`config.mk`:
```
export PLATFORM = ihp-sg13g2
export DESIGN_NAME = int_closest_hit
export DESIGN_NICKNAME = d
export VERILOG_FILES = /design/src/rtl/int_closest_hit.sv
export SDC_FILE = /design/constraint.sdc
export NUM_CORES = 1
export LEC_CHECK = 0
export ABC_CLOCK_PERIOD_IN_PS = 4300
export BUFFER_PORTS_ARGS = -buffer_cell sg13g2_buf_2
export CORE_ASPECT_RATIO = 0.8
export CORE_MARGIN = 20
export CORE_UTILIZATION = 43
export CTS_CLUSTER_DIAMETER = 120
export DETAILED_ROUTE_END_ITERATION = 12
export GPL_TIMING_DRIVEN = 0
export PLACE_DENSITY = 0.65
export SYNTH_ARGS = -nofsm -noshare
export SYNTH_HDL_FRONTEND = slang
export SYNTH_SLANG_ARGS = --single-unit
```
`constraint.sdc`:
```
create_clock -name clk -period 4.3 [get_ports clk]
set_input_delay 0.645 -clock clk [delete_from_list [all_inputs] [get_ports clk]]
set_output_delay 0.645 -clock clk [all_outputs]
set_load 0.01 [all_outputs]
```
`src/rtl/int_closest_hit.sv`:
```
//------------------------------------------------------------------------------
// Module      : int_closest_hit
// Description : Streams per-lane triangle-test results and reduces them to the
//               closest valid hit of each ray. Optional drain statistics are
//               enabled by defining INT_CLOSEST_HIT_STATS_EN.
// Revision    : 1.0 - initial release
//------------------------------------------------------------------------------
`default_nettype none

module int_closest_hit #(
    parameter int NUM_LANES = 2,
    parameter int RAYID_W   = 8,
    parameter int TRIID_W   = 16
) (
    input  logic                         clk,
    input  logic                         rst,
    input  logic                         in_valid,
    output logic                         in_ready,
    input  logic                         in_last,
    input  logic [RAYID_W-1:0]           in_rayID,
    input  logic [31:0]                  in_tmax,
    input  logic [NUM_LANES-1:0]         in_hit,
    input  logic [32*NUM_LANES-1:0]      in_t,
    input  logic [TRIID_W*NUM_LANES-1:0] in_triID,
    output logic                         out_valid,
    input  logic                         out_ready,
    output logic [RAYID_W-1:0]           out_rayID,
    output logic                         out_hit,
    output logic [31:0]                  out_t,
    output logic [TRIID_W-1:0]           out_triID,
    output logic                         err
`ifdef INT_CLOSEST_HIT_STATS_EN
    ,
    output logic [31:0]                  stat_rays,
    output logic [31:0]                  stat_hits
`endif
);

    typedef enum logic [0:0] {
        S_IDLE = 1'b0,
        S_ACC  = 1'b1
    } state_t;

    state_t               r_state;
    state_t               w_state_nxt;

    logic [RAYID_W-1:0]   r_ray_id;
    logic [31:0]          r_tmax;
    logic                 r_acc_hit;
    logic [31:0]          r_acc_t;
    logic [TRIID_W-1:0]   r_acc_id;

    logic                 w_accept;
    logic                 w_mismatch;
    logic                 w_take;
    logic [30:0]          w_bound_mag;
    logic [31:0]          w_tmax_eff;

    logic [31:0]          w_lane_t  [NUM_LANES];
    logic [TRIID_W-1:0]   w_lane_id [NUM_LANES];
    logic [NUM_LANES-1:0] w_qual;

    logic                 w_best_hit;
    logic [31:0]          w_best_t;
    logic [TRIID_W-1:0]   w_best_id;

    logic                 w_res_hit;
    logic [31:0]          w_res_t;
    logic [TRIID_W-1:0]   w_res_id;

    // A held result blocks input; a draining result frees the slot this cycle.
    assign in_ready   = !(out_valid && !out_ready);
    assign w_accept   = in_valid && in_ready;
    assign w_mismatch = (r_state == S_ACC) && (in_rayID != r_ray_id);
    assign w_take     = w_accept && !w_mismatch;

    // tmax is only sampled on the first beat of a ray.
    assign w_tmax_eff  = (r_state == S_IDLE) ? in_tmax : r_tmax;
    assign w_bound_mag = (r_state == S_ACC && r_acc_hit) ? r_acc_t[30:0] : w_tmax_eff[30:0];

    // Positive, non-zero floats order like their magnitude bits as unsigned ints.
    for (genvar i = 0; i < NUM_LANES; i++) begin : g_lane
        assign w_lane_t[i]  = in_t[32*i +: 32];
        assign w_lane_id[i] = in_triID[TRIID_W*i +: TRIID_W];
        assign w_qual[i]    = in_hit[i]
                            && !w_lane_t[i][31]
                            && (|w_lane_t[i][30:0])
                            && (w_lane_t[i][30:0] < w_bound_mag);
    end

    // Strict compare in ascending lane order keeps the lowest lane on ties.
    always_comb begin
        w_best_hit = 1'b0;
        w_best_t   = '0;
        w_best_id  = '0;
        for (int i = 0; i < NUM_LANES; i++) begin
            if (w_qual[i] && (!w_best_hit || (w_lane_t[i][30:0] < w_best_t[30:0]))) begin
                w_best_hit = 1'b1;
                w_best_t   = w_lane_t[i];
                w_best_id  = w_lane_id[i];
            end
        end
    end

    // Beat lanes were already bounded by the accumulator, so any beat hit is strictly closer.
    always_comb begin
        w_res_hit = 1'b0;
        w_res_t   = w_tmax_eff;
        w_res_id  = '0;
        if (w_best_hit) begin
            w_res_hit = 1'b1;
            w_res_t   = w_best_t;
            w_res_id  = w_best_id;
        end else if (r_state == S_ACC && r_acc_hit) begin
            w_res_hit = 1'b1;
            w_res_t   = r_acc_t;
            w_res_id  = r_acc_id;
        end
    end

    always_ff @(posedge clk) begin
        if (rst) begin
            r_state <= S_IDLE;
        end else begin
            r_state <= w_state_nxt;
        end
    end

    always_comb begin
        w_state_nxt = r_state;
        case (r_state)
            S_IDLE:  if (w_take && !in_last) w_state_nxt = S_ACC;
            S_ACC:   if (w_take &&  in_last) w_state_nxt = S_IDLE;
            default: w_state_nxt = S_IDLE;
        endcase
    end

    always_ff @(posedge clk) begin
        if (rst) begin
            r_ray_id  <= '0;
            r_tmax    <= '0;
            r_acc_hit <= 1'b0;
            r_acc_t   <= '0;
            r_acc_id  <= '0;
        end else if (w_take) begin
            if (in_last) begin
                r_acc_hit <= 1'b0;
                r_acc_t   <= '0;
                r_acc_id  <= '0;
            end else begin
                r_acc_hit <= w_res_hit;
                r_acc_t   <= w_res_t;
                r_acc_id  <= w_res_id;
                if (r_state == S_IDLE) begin
                    r_ray_id <= in_rayID;
                    r_tmax   <= in_tmax;
                end
            end
        end
    end

    always_ff @(posedge clk) begin
        if (rst) begin
            out_valid <= 1'b0;
            out_rayID <= '0;
            out_hit   <= 1'b0;
            out_t     <= '0;
            out_triID <= '0;
        end else if (w_take && in_last) begin
            out_valid <= 1'b1;
            out_rayID <= in_rayID;
            out_hit   <= w_res_hit;
            out_t     <= w_res_t;
            out_triID <= w_res_id;
        end else if (out_ready) begin
            out_valid <= 1'b0;
        end
    end

    always_ff @(posedge clk) begin
        if (rst) begin
            err <= 1'b0;
        end else if (w_accept && w_mismatch) begin
            err <= 1'b1;
        end
    end

`ifdef INT_CLOSEST_HIT_STATS_EN
    always_ff @(posedge clk) begin
        if (rst) begin
            stat_rays <= '0;
            stat_hits <= '0;
        end else if (out_valid && out_ready) begin
            stat_rays <= stat_rays + 32'd1;
            if (out_hit) begin
                stat_hits <= stat_hits + 32'd1;
            end
        end
    end
`else
    // Statistics counters are not built in this configuration.
`endif

endmodule

`default_nettype wire

```
==> results of run 1 <==
## sequential cells by signal, indices dropped and copies added (netlist names)
register and flops:
out_triID 16, r_state 1, err 1, out_t 32, r_acc_id 16, r_ray_id 8
r_acc_hit 1, r_acc_t 32, out_valid 1, out_rayID 8, out_hit 1, r_tmax 32
## per-layer routing
layer,up-vias,GRT usage,share of wire
Metal1,6541,-,-
Metal4,62,0.00428,0.065
Metal5,-,0,0.0071
Metal3,804,0.248,0.50
Metal2,6515,0.284,0.42
## path summary, 6_finish.rpt
kind	from	cells past startpoint	end
max	r_state	24	r_acc_t[12]
min reg2reg	r_acc_t[29]	2	r_acc_t[29]
max reg2reg	r_state	24	r_acc_t[12]
min	r_acc_t[29]	2	r_acc_t[29]
## worst max-delay path, cell delays in order (launching register included)
cell and delay (ns):
sg13g2_dfrbpq_1 0.17, sg13g2_buf_4 0.10, sg13g2_buf_16 0.08, sg13g2_buf_2 0.18, sg13g2_buf_8 0.13, sg13g2_buf_1 0.27
sg13g2_a21oi_2 0.26, sg13g2_and2_1 0.13, sg13g2_or4_2 0.21, sg13g2_nor3_2 0.16, sg13g2_nand3_1 0.22, sg13g2_buf_1 0.13
sg13g2_a21oi_2 0.10, sg13g2_buf_8 0.10, sg13g2_buf_1 0.18, sg13g2_o21ai_1 0.14, sg13g2_a221oi_1 0.16, sg13g2_and4_2 0.23
sg13g2_a21o_2 0.13, sg13g2_o21ai_1 0.09, sg13g2_buf_8 0.14, sg13g2_buf_16 0.08, sg13g2_buf_1 0.18, sg13g2_a221oi_1 0.27
sg13g2_a21o_1 0.16
## cells by family after synthesis
group / count (synthesis) / share of synthesized area
and+or+nand+nor: 697 / 0.268
AOI/OAI and AO/OA: 435 / 0.205
buffers and inverters: 254 / 0.136
DFF: 149 / 0.323
muxes: 56 / 0.0463
xor gates and xnor gates: 33 / 0.0212
other: 1 / 0.000321
## power breakdown
group / internal [mW] / total [mW] / switching, mW
Clock: 1.11 / 1.65 / 0.541
Sequential: 1.97 / 1.99 / 0.0246
Combinational: 0.304 / 0.767 / 0.462
## metrics by stage
| step | setup TNS (ns) | utilization | worst slack (ns) |
|---|---|---|---|
| 3_5_place_dp | -28.95 | 0.504 | -0.468 |
| 6_report | 0 | 0.535 | 0.173 |
| 5_1_grt | 0 | 0.535 | 0.0354 |
| 4_1_cts | 0 | 0.535 | 0.00857 |
| 3_3_place_gp | 0 | 0.489 | 0.794 |
| 2_1_floorplan | 0 | - | 1.44 |
## final cells by class
class	count	area, um^2
buffer	171	2630
clock buffer	49	1500
clock inverter	11	59.9
fill	3057	23800
inverter	83	454
multi-input combinational	1221	12200
sequential	149	7300
tie	149	1080
timing repair buffer	258	2180
## what timing repair did
action,in CTS,in global routing
endpoints found under the setup margin,97,83
gates resized for setup,6,9
pin swaps,0,2
setup buffers,0,2
hold buffers,0,0
## layout by cell type, fill, tap and decap left out, drive strengths merged
cell type / instances
o21ai: 108
nor4: 20
nand3b: 14
dlygate4sd2: 5
nor3: 55
or2: 23
nand3: 59
a21oi: 165
xor2: 7
a21o: 63
dfrbpq: 149
a22oi: 41
nand2: 213
a221oi: 58
nor2b: 29
and4: 4
nand4: 53
inv: 94
and2: 45
buf: 473
or3: 9
xnor2: 26
nand2b: 25
mux2: 56
and3: 7
tiehi: 149
or4: 8
nor2: 133
==> flow_metrics.env, run 1 <==
export IMPL_worst_ir_drop_vdd_v=0.00358
export IMPL_post_synth_cell_area_avg_um2=13.9
export IMPL_slew_limit_headroom=0.828
export IMPL_worstPathMaxFanout=8
export IMPL_start_kind="flip-flop"
export IMPL_grt_max_degree=17
export IMPL_post_route_cell_area_um2=27400
export IMPL_synth_cells=1625
export IMPL_post_route_cells_drive_above_1_share=0.170
export IMPL_vias=13900
export IMPL_path_class="flip-flop to flip-flop"
export IMPL_timing_reg2reg_setup_slack_ns=0.17
export IMPL_min_period_over_period=0.960
export IMPL_synthDominantCellAreaShare=0.323
export IMPL_clock_sinks=149
export IMPL_post_layout_total_power_mw=4.41
export IMPL_cp_end_kind="flip-flop"
export IMPL_grt_usage=0.134
export IMPL_post_drt_wl_per_cell_um=36.3
export IMPL_metal2_length_um=32100
export IMPL_drtAntennaViolNets=0
export IMPL_cts_buffers=49
export IMPL_die_width_um=296
export IMPL_synth_seq_cells=149
export IMPL_cts_clk_slew_worst_paths_ns=0.03
export IMPL_dpl_cell_area_um2=25800
export IMPL_crit_required_ns=4.57
export IMPL_yosys_cell_count_top_type="sg13g2_nand2_1"
export IMPL_layout_cells_non_filler=2091
export IMPL_cell_count_post_placement=2029
export IMPL_rsz0062_at_grt="false"
export IMPL_fin_nets=2225
export IMPL_syn2layout_area_growth_pct=21.3
export IMPL_power_density_over_the_cells_nw_per_um2=161
export IMPL_timing_max_transition_violations_final=0
export IMPL_power_leakage_nw=1640
export IMPL_ys_seq_area_frac=0.323
export IMPL_synth_area_leader_cell="sg13g2_dfrbpq_1"
export IMPL_post_route_min_period_ns=4.13
export IMPL_grt_first_pass_wirelength_um=108000
export IMPL_worst_skew_pair_late_latency_ns=0.38
export IMPL_design_portCount=203
export IMPL_detail_route_first_pass_iterations=5
export IMPL_hold_worst_slack_ns=0.286
export IMPL_report_final_setup_viol=0
export IMPL_floorplan_initialDensity=0.441
export IMPL_number_of_max_fanout_violations_in_the_final_report=1
export IMPL_design_core_area_um2=51300
export IMPL_drt_wl_total_um=75900
export IMPL_die_h_um=245
export IMPL_routed_wl_metal4_um=4960
export IMPL_dominantRegCellSynth="sg13g2_dfrbpq_1"
export IMPL_gp_routability_congestion=0.578
export IMPL_drt_drc_violations_left=0
export IMPL_drc_violation_total_after_the_first_tritonroute_iteration=1155
export IMPL_fin_worst_skew_ns=0.0110
export IMPL_netlist_area_um2=22600
export IMPL_hpwl_um=62900
export IMPL_ys_warns=1
export IMPL_placement_io_buffers=150
export IMPL_row_count=53
export IMPL_cts_tree="done"
export IMPL_hold_violations=0
export IMPL_data_arrival_time_at_the_worst_slack_endpoint_ns=4.39
export IMPL_outcome="finished with violations"
export IMPL_via_per_inst=6.66
export IMPL_grt_antenna_before_repair=0
export IMPL_post_synth_num_cell_types=45
export IMPL_insertedDiodeCount=0
export IMPL_clock_tree_buffer_depth=3
export IMPL_cts_root_buffer="sg13g2_buf_8"
export IMPL_wl_metal3_um=38300
export IMPL_via_count_of_the_first_global_routing_pass=13600
export IMPL_worst_slew_pin_transition_ns=0.432
export IMPL_synthTopCellsByCount="sg13g2_nand2_1 (211), sg13g2_a21oi_1 (152), sg13g2_dfrbpq_1 (149)"
export IMPL_max_cap_violations=0
export IMPL_netlist_top_cells_area="sg13g2_dfrbpq_1 (32%), sg13g2_nand2_1 (6.8%), sg13g2_a21oi_1 (6.1%), sg13g2_buf_8 (5.4%), sg13g2_o21ai_1 (4.3%)"
export IMPL_grt_overflow=0
export IMPL_failed_checks="fanout limit"
export IMPL_worst_hold_path_type="flip-flop to flip-flop"
export IMPL_tap_cells=0
export IMPL_ctsHtreeMaxLevel=5
export IMPL_die_area_um2=72700
export IMPL_max_clock_freq_ghz=0.242
Note: power is estimated with default switching activity, not from simulation.
==> inputs of run 2 (changes only) <==
--- a/config.mk
+++ b/config.mk
@@ -7,7 +7,6 @@
 export LEC_CHECK = 0
 export ABC_CLOCK_PERIOD_IN_PS = 4300
 export BUFFER_PORTS_ARGS = -buffer_cell sg13g2_buf_2
-export CORE_ASPECT_RATIO = 0.8
 export CORE_MARGIN = 20
 export CORE_UTILIZATION = 43
 export CTS_CLUSTER_DIAMETER = 120
==> run 2 against run 1 <==
Against the previous run: the run still ends with fanout limit unresolved; non-clock buffer count up 2; utilization up 0.22 points; via count down 1.3%; hold slack better by 0.0024 ns; die area down 0.16%; cell area about the same; setup slack better by 0.0090 ns; final cell count about the same.
==> flow_metrics.env, run 2 (synthesized netlist as in run 1, its figures left out) <==
export IMPL_cts_buffers=49
export IMPL_outcome="finished with violations"
export IMPL_regToRegStartpoint="r_state"
export IMPL_worst_skew_pair_late_latency_ns=0.38
export IMPL_worst_hold_path_type="flip-flop to flip-flop"
export IMPL_r2r_end="r_acc_t[14]"
export IMPL_ctsHtreeMaxLevel=5
export IMPL_min_to="r_acc_t[13]"
export IMPL_grt_first_pass_wirelength_um=104000
export IMPL_die_width_um=269
export IMPL_cts_tree="done"
export IMPL_min_delay_start="r_acc_t[13]"
export IMPL_worst_ir_drop_vdd_v=0.00467
export IMPL_critical_path_max_stage_delay_ns=0.31
export IMPL_grt_overflow=0
export IMPL_worst_slew_pin_transition_ns=0.388
export IMPL_detail_route_first_pass_iterations=5
export IMPL_grt_antenna_before_repair=0
export IMPL_min_period_over_period=0.958
export IMPL_post_drt_wl_per_cell_um=34.9
export IMPL_crit_required_ns=4.56
export IMPL_hold_worst_slack_ns=0.289
export IMPL_rsz0062_at_grt="false"
export IMPL_fin_worst_skew_ns=0.00793
export IMPL_start_kind="flip-flop"
export IMPL_drtAntennaViolNets=0
export IMPL_drt_drc_violations_left=0
export IMPL_fin_nets=2227
export IMPL_data_arrival_time_at_the_worst_slack_endpoint_ns=4.38
export IMPL_vias=13700
export IMPL_placement_io_buffers=150
export IMPL_insertedDiodeCount=0
export IMPL_clock_sinks=149
export IMPL_max_cap_violations=0
export IMPL_tap_cells=0
export IMPL_crit_path_cell_trace="buf_4 > buf_8 > buf_2 > buf_8 > buf_1 > a21oi_2 > and3_1 > o21ai_1 > nand4_1 > nand3_1 > buf_8 > buf_1 > nand3_1 > o21ai_1 > nand4_1 > nand3b_1 > a221oi_1 > buf_4 > o21ai_1 > buf_8 > buf_16 > buf_1 > a221oi_1 > a21o_1"
export IMPL_post_route_cells_drive_above_1_share=0.169
export IMPL_cell_count_post_placement=2029
export IMPL_die_area_um2=72600
export IMPL_row_count=59
export IMPL_rr_worst_depth=24
export IMPL_grt_max_degree=17
export IMPL_preCtsSetupSlack_ns=-0.233
export IMPL_gp_routability_congestion=0.569
export IMPL_syn2layout_area_growth_pct=21.4
export IMPL_via_count_of_the_first_global_routing_pass=13200
export IMPL_setup_ws_post_layout_ns=0.182
export IMPL_path_delay_family="buffers and inverters"
export IMPL_wl_metal3_um=33400
export IMPL_routed_wl_metal4_um=5110
export IMPL_hold_violations=0
export IMPL_timing_critical_path_mode_cell="sg13g2_buf_8"
export IMPL_crit_path_top_delay_cell="sg13g2_a221oi_1"
export IMPL_clock_tree_buffer_depth=3
export IMPL_grt_usage=0.129
export IMPL_floorplan_initialDensity=0.443
export IMPL_design_portCount=203
export IMPL_max_clock_freq_ghz=0.243
export IMPL_fin_setup_tns_ns=0
export IMPL_drt_wl_total_um=72900
export IMPL_metal2_length_um=34200
export IMPL_via_per_inst=6.56
export IMPL_biggestRegsByFlops="out_t: 32 flops, r_acc_t: 32 flops, r_tmax: 32 flops"
export IMPL_whs_path_depth=2
export IMPL_layout_cells_non_filler=2093
export IMPL_worstPathMaxFanout=8
export IMPL_cts_clk_slew_worst_paths_ns=0.03
export IMPL_path_buf_inv=11
export IMPL_power_density_over_the_cells_nw_per_um2=161
export IMPL_path_class="flip-flop to flip-flop"
export IMPL_cp_end_kind="flip-flop"
export IMPL_timing_max_transition_violations_final=0
export IMPL_timing_reg2reg_setup_slack_ns=0.18
export IMPL_power_leakage_nw=1620
export IMPL_fillers=3008
export IMPL_post_route_min_period_ns=4.12
export IMPL_report_final_setup_viol=0
export IMPL_die_h_um=269
export IMPL_drc_violation_total_after_the_first_tritonroute_iteration=1198
export IMPL_layout_commonest_cell="sg13g2_nand2_1"
export IMPL_design_core_area_um2=51100
export IMPL_cts_root_buffer="sg13g2_buf_8"
export IMPL_failed_checks="fanout limit"
export IMPL_layout_cells_most_common_list="sg13g2_nand2_1 (211), sg13g2_buf_1 (175), sg13g2_buf_2 (169), sg13g2_a21oi_1 (151)"
export IMPL_hpwl_um=60100
export IMPL_slew_limit_headroom=0.845
export IMPL_number_of_max_fanout_violations_in_the_final_report=1
-- run 2: cell types whose count changed in the layout (fill, tap and decap cells not counted), sizes merged --
| cell | before | now |
|---|---|---|
| buf | 473 | 475 |
-- run 2: stage by stage --
stage	utilization	power (mW)	area, um^2
after floorplan	-	2.47	23700
after global placement	0.491	2.70	25100
after detailed placement	0.506	2.74	25800
after CTS	0.537	4.41	27400
after global routing	0.538	4.55	27500
final	0.538	4.43	27500
-- run 2: worst register-to-register path, stage by stage (launching register included) --
cell and delay (ns):
sg13g2_dfrbpq_1 0.17, sg13g2_buf_4 0.10, sg13g2_buf_8 0.09, sg13g2_buf_2 0.19, sg13g2_buf_8 0.13, sg13g2_buf_1 0.25
sg13g2_a21oi_2 0.27, sg13g2_and3_1 0.14, sg13g2_o21ai_1 0.13, sg13g2_nand4_1 0.18, sg13g2_nand3_1 0.11, sg13g2_buf_8 0.09
sg13g2_buf_1 0.17, sg13g2_nand3_1 0.16, sg13g2_o21ai_1 0.14, sg13g2_nand4_1 0.19, sg13g2_nand3b_1 0.15, sg13g2_a221oi_1 0.20
sg13g2_buf_4 0.17, sg13g2_o21ai_1 0.09, sg13g2_buf_8 0.14, sg13g2_buf_16 0.09, sg13g2_buf_1 0.17, sg13g2_a221oi_1 0.31
sg13g2_a21o_1 0.18
-- run 2: worst max path at each step --
stage | from | end | slack (ns) | cells after the start
after detailed placement | r_acc_hit | r_acc_t[14] | -0.23 | 24
after floorplan | in_tmax[29] | out_triID[2] | 1.44 | 18
after global placement | in_tmax[29] | r_acc_t[12] | 0.68 | 18
after CTS | r_state | r_acc_t[14] | 0.001 | 25
final | r_state | r_acc_t[14] | 0.18 | 24
after global routing | r_state | r_acc_t[12] | 0.008 | 24
-- run 2: where the power goes --
group          switching, mW  internal (mW)
Clock                  0.565           1.11
Sequential            0.0253           1.97
Combinational          0.451          0.304
-- run 2: area by class of cell --
type	instances	area, um^2	area share
plain buffers	171	2630	0.0958
clock buffers	49	1500	0.0548
clock inverters	11	59.9	0.00218
inverters	83	454	0.0165
multi-input cells	1221	12200	0.446
flip-flops and latches	149	7300	0.266
repair buffers	260	2190	0.0796
tie cells	149	1080	0.0394
-- run 2: timing repair --
action                                 4_1_cts  5_1_grt
setup endpoints to repair                   71       69
gates resized for setup                      3        9
setup buffers                                0        4
endpoints found under the hold margin        0        0
hold buffers                                 0        0
pin swaps                                    0        3
-- run 2: per-layer routing --
metal | track usage | part of all wire
Metal5 | 0 | 0.0025
Metal4 | 0.00778 | 0.070
Metal3 | 0.211 | 0.46
Metal2 | 0.305 | 0.47
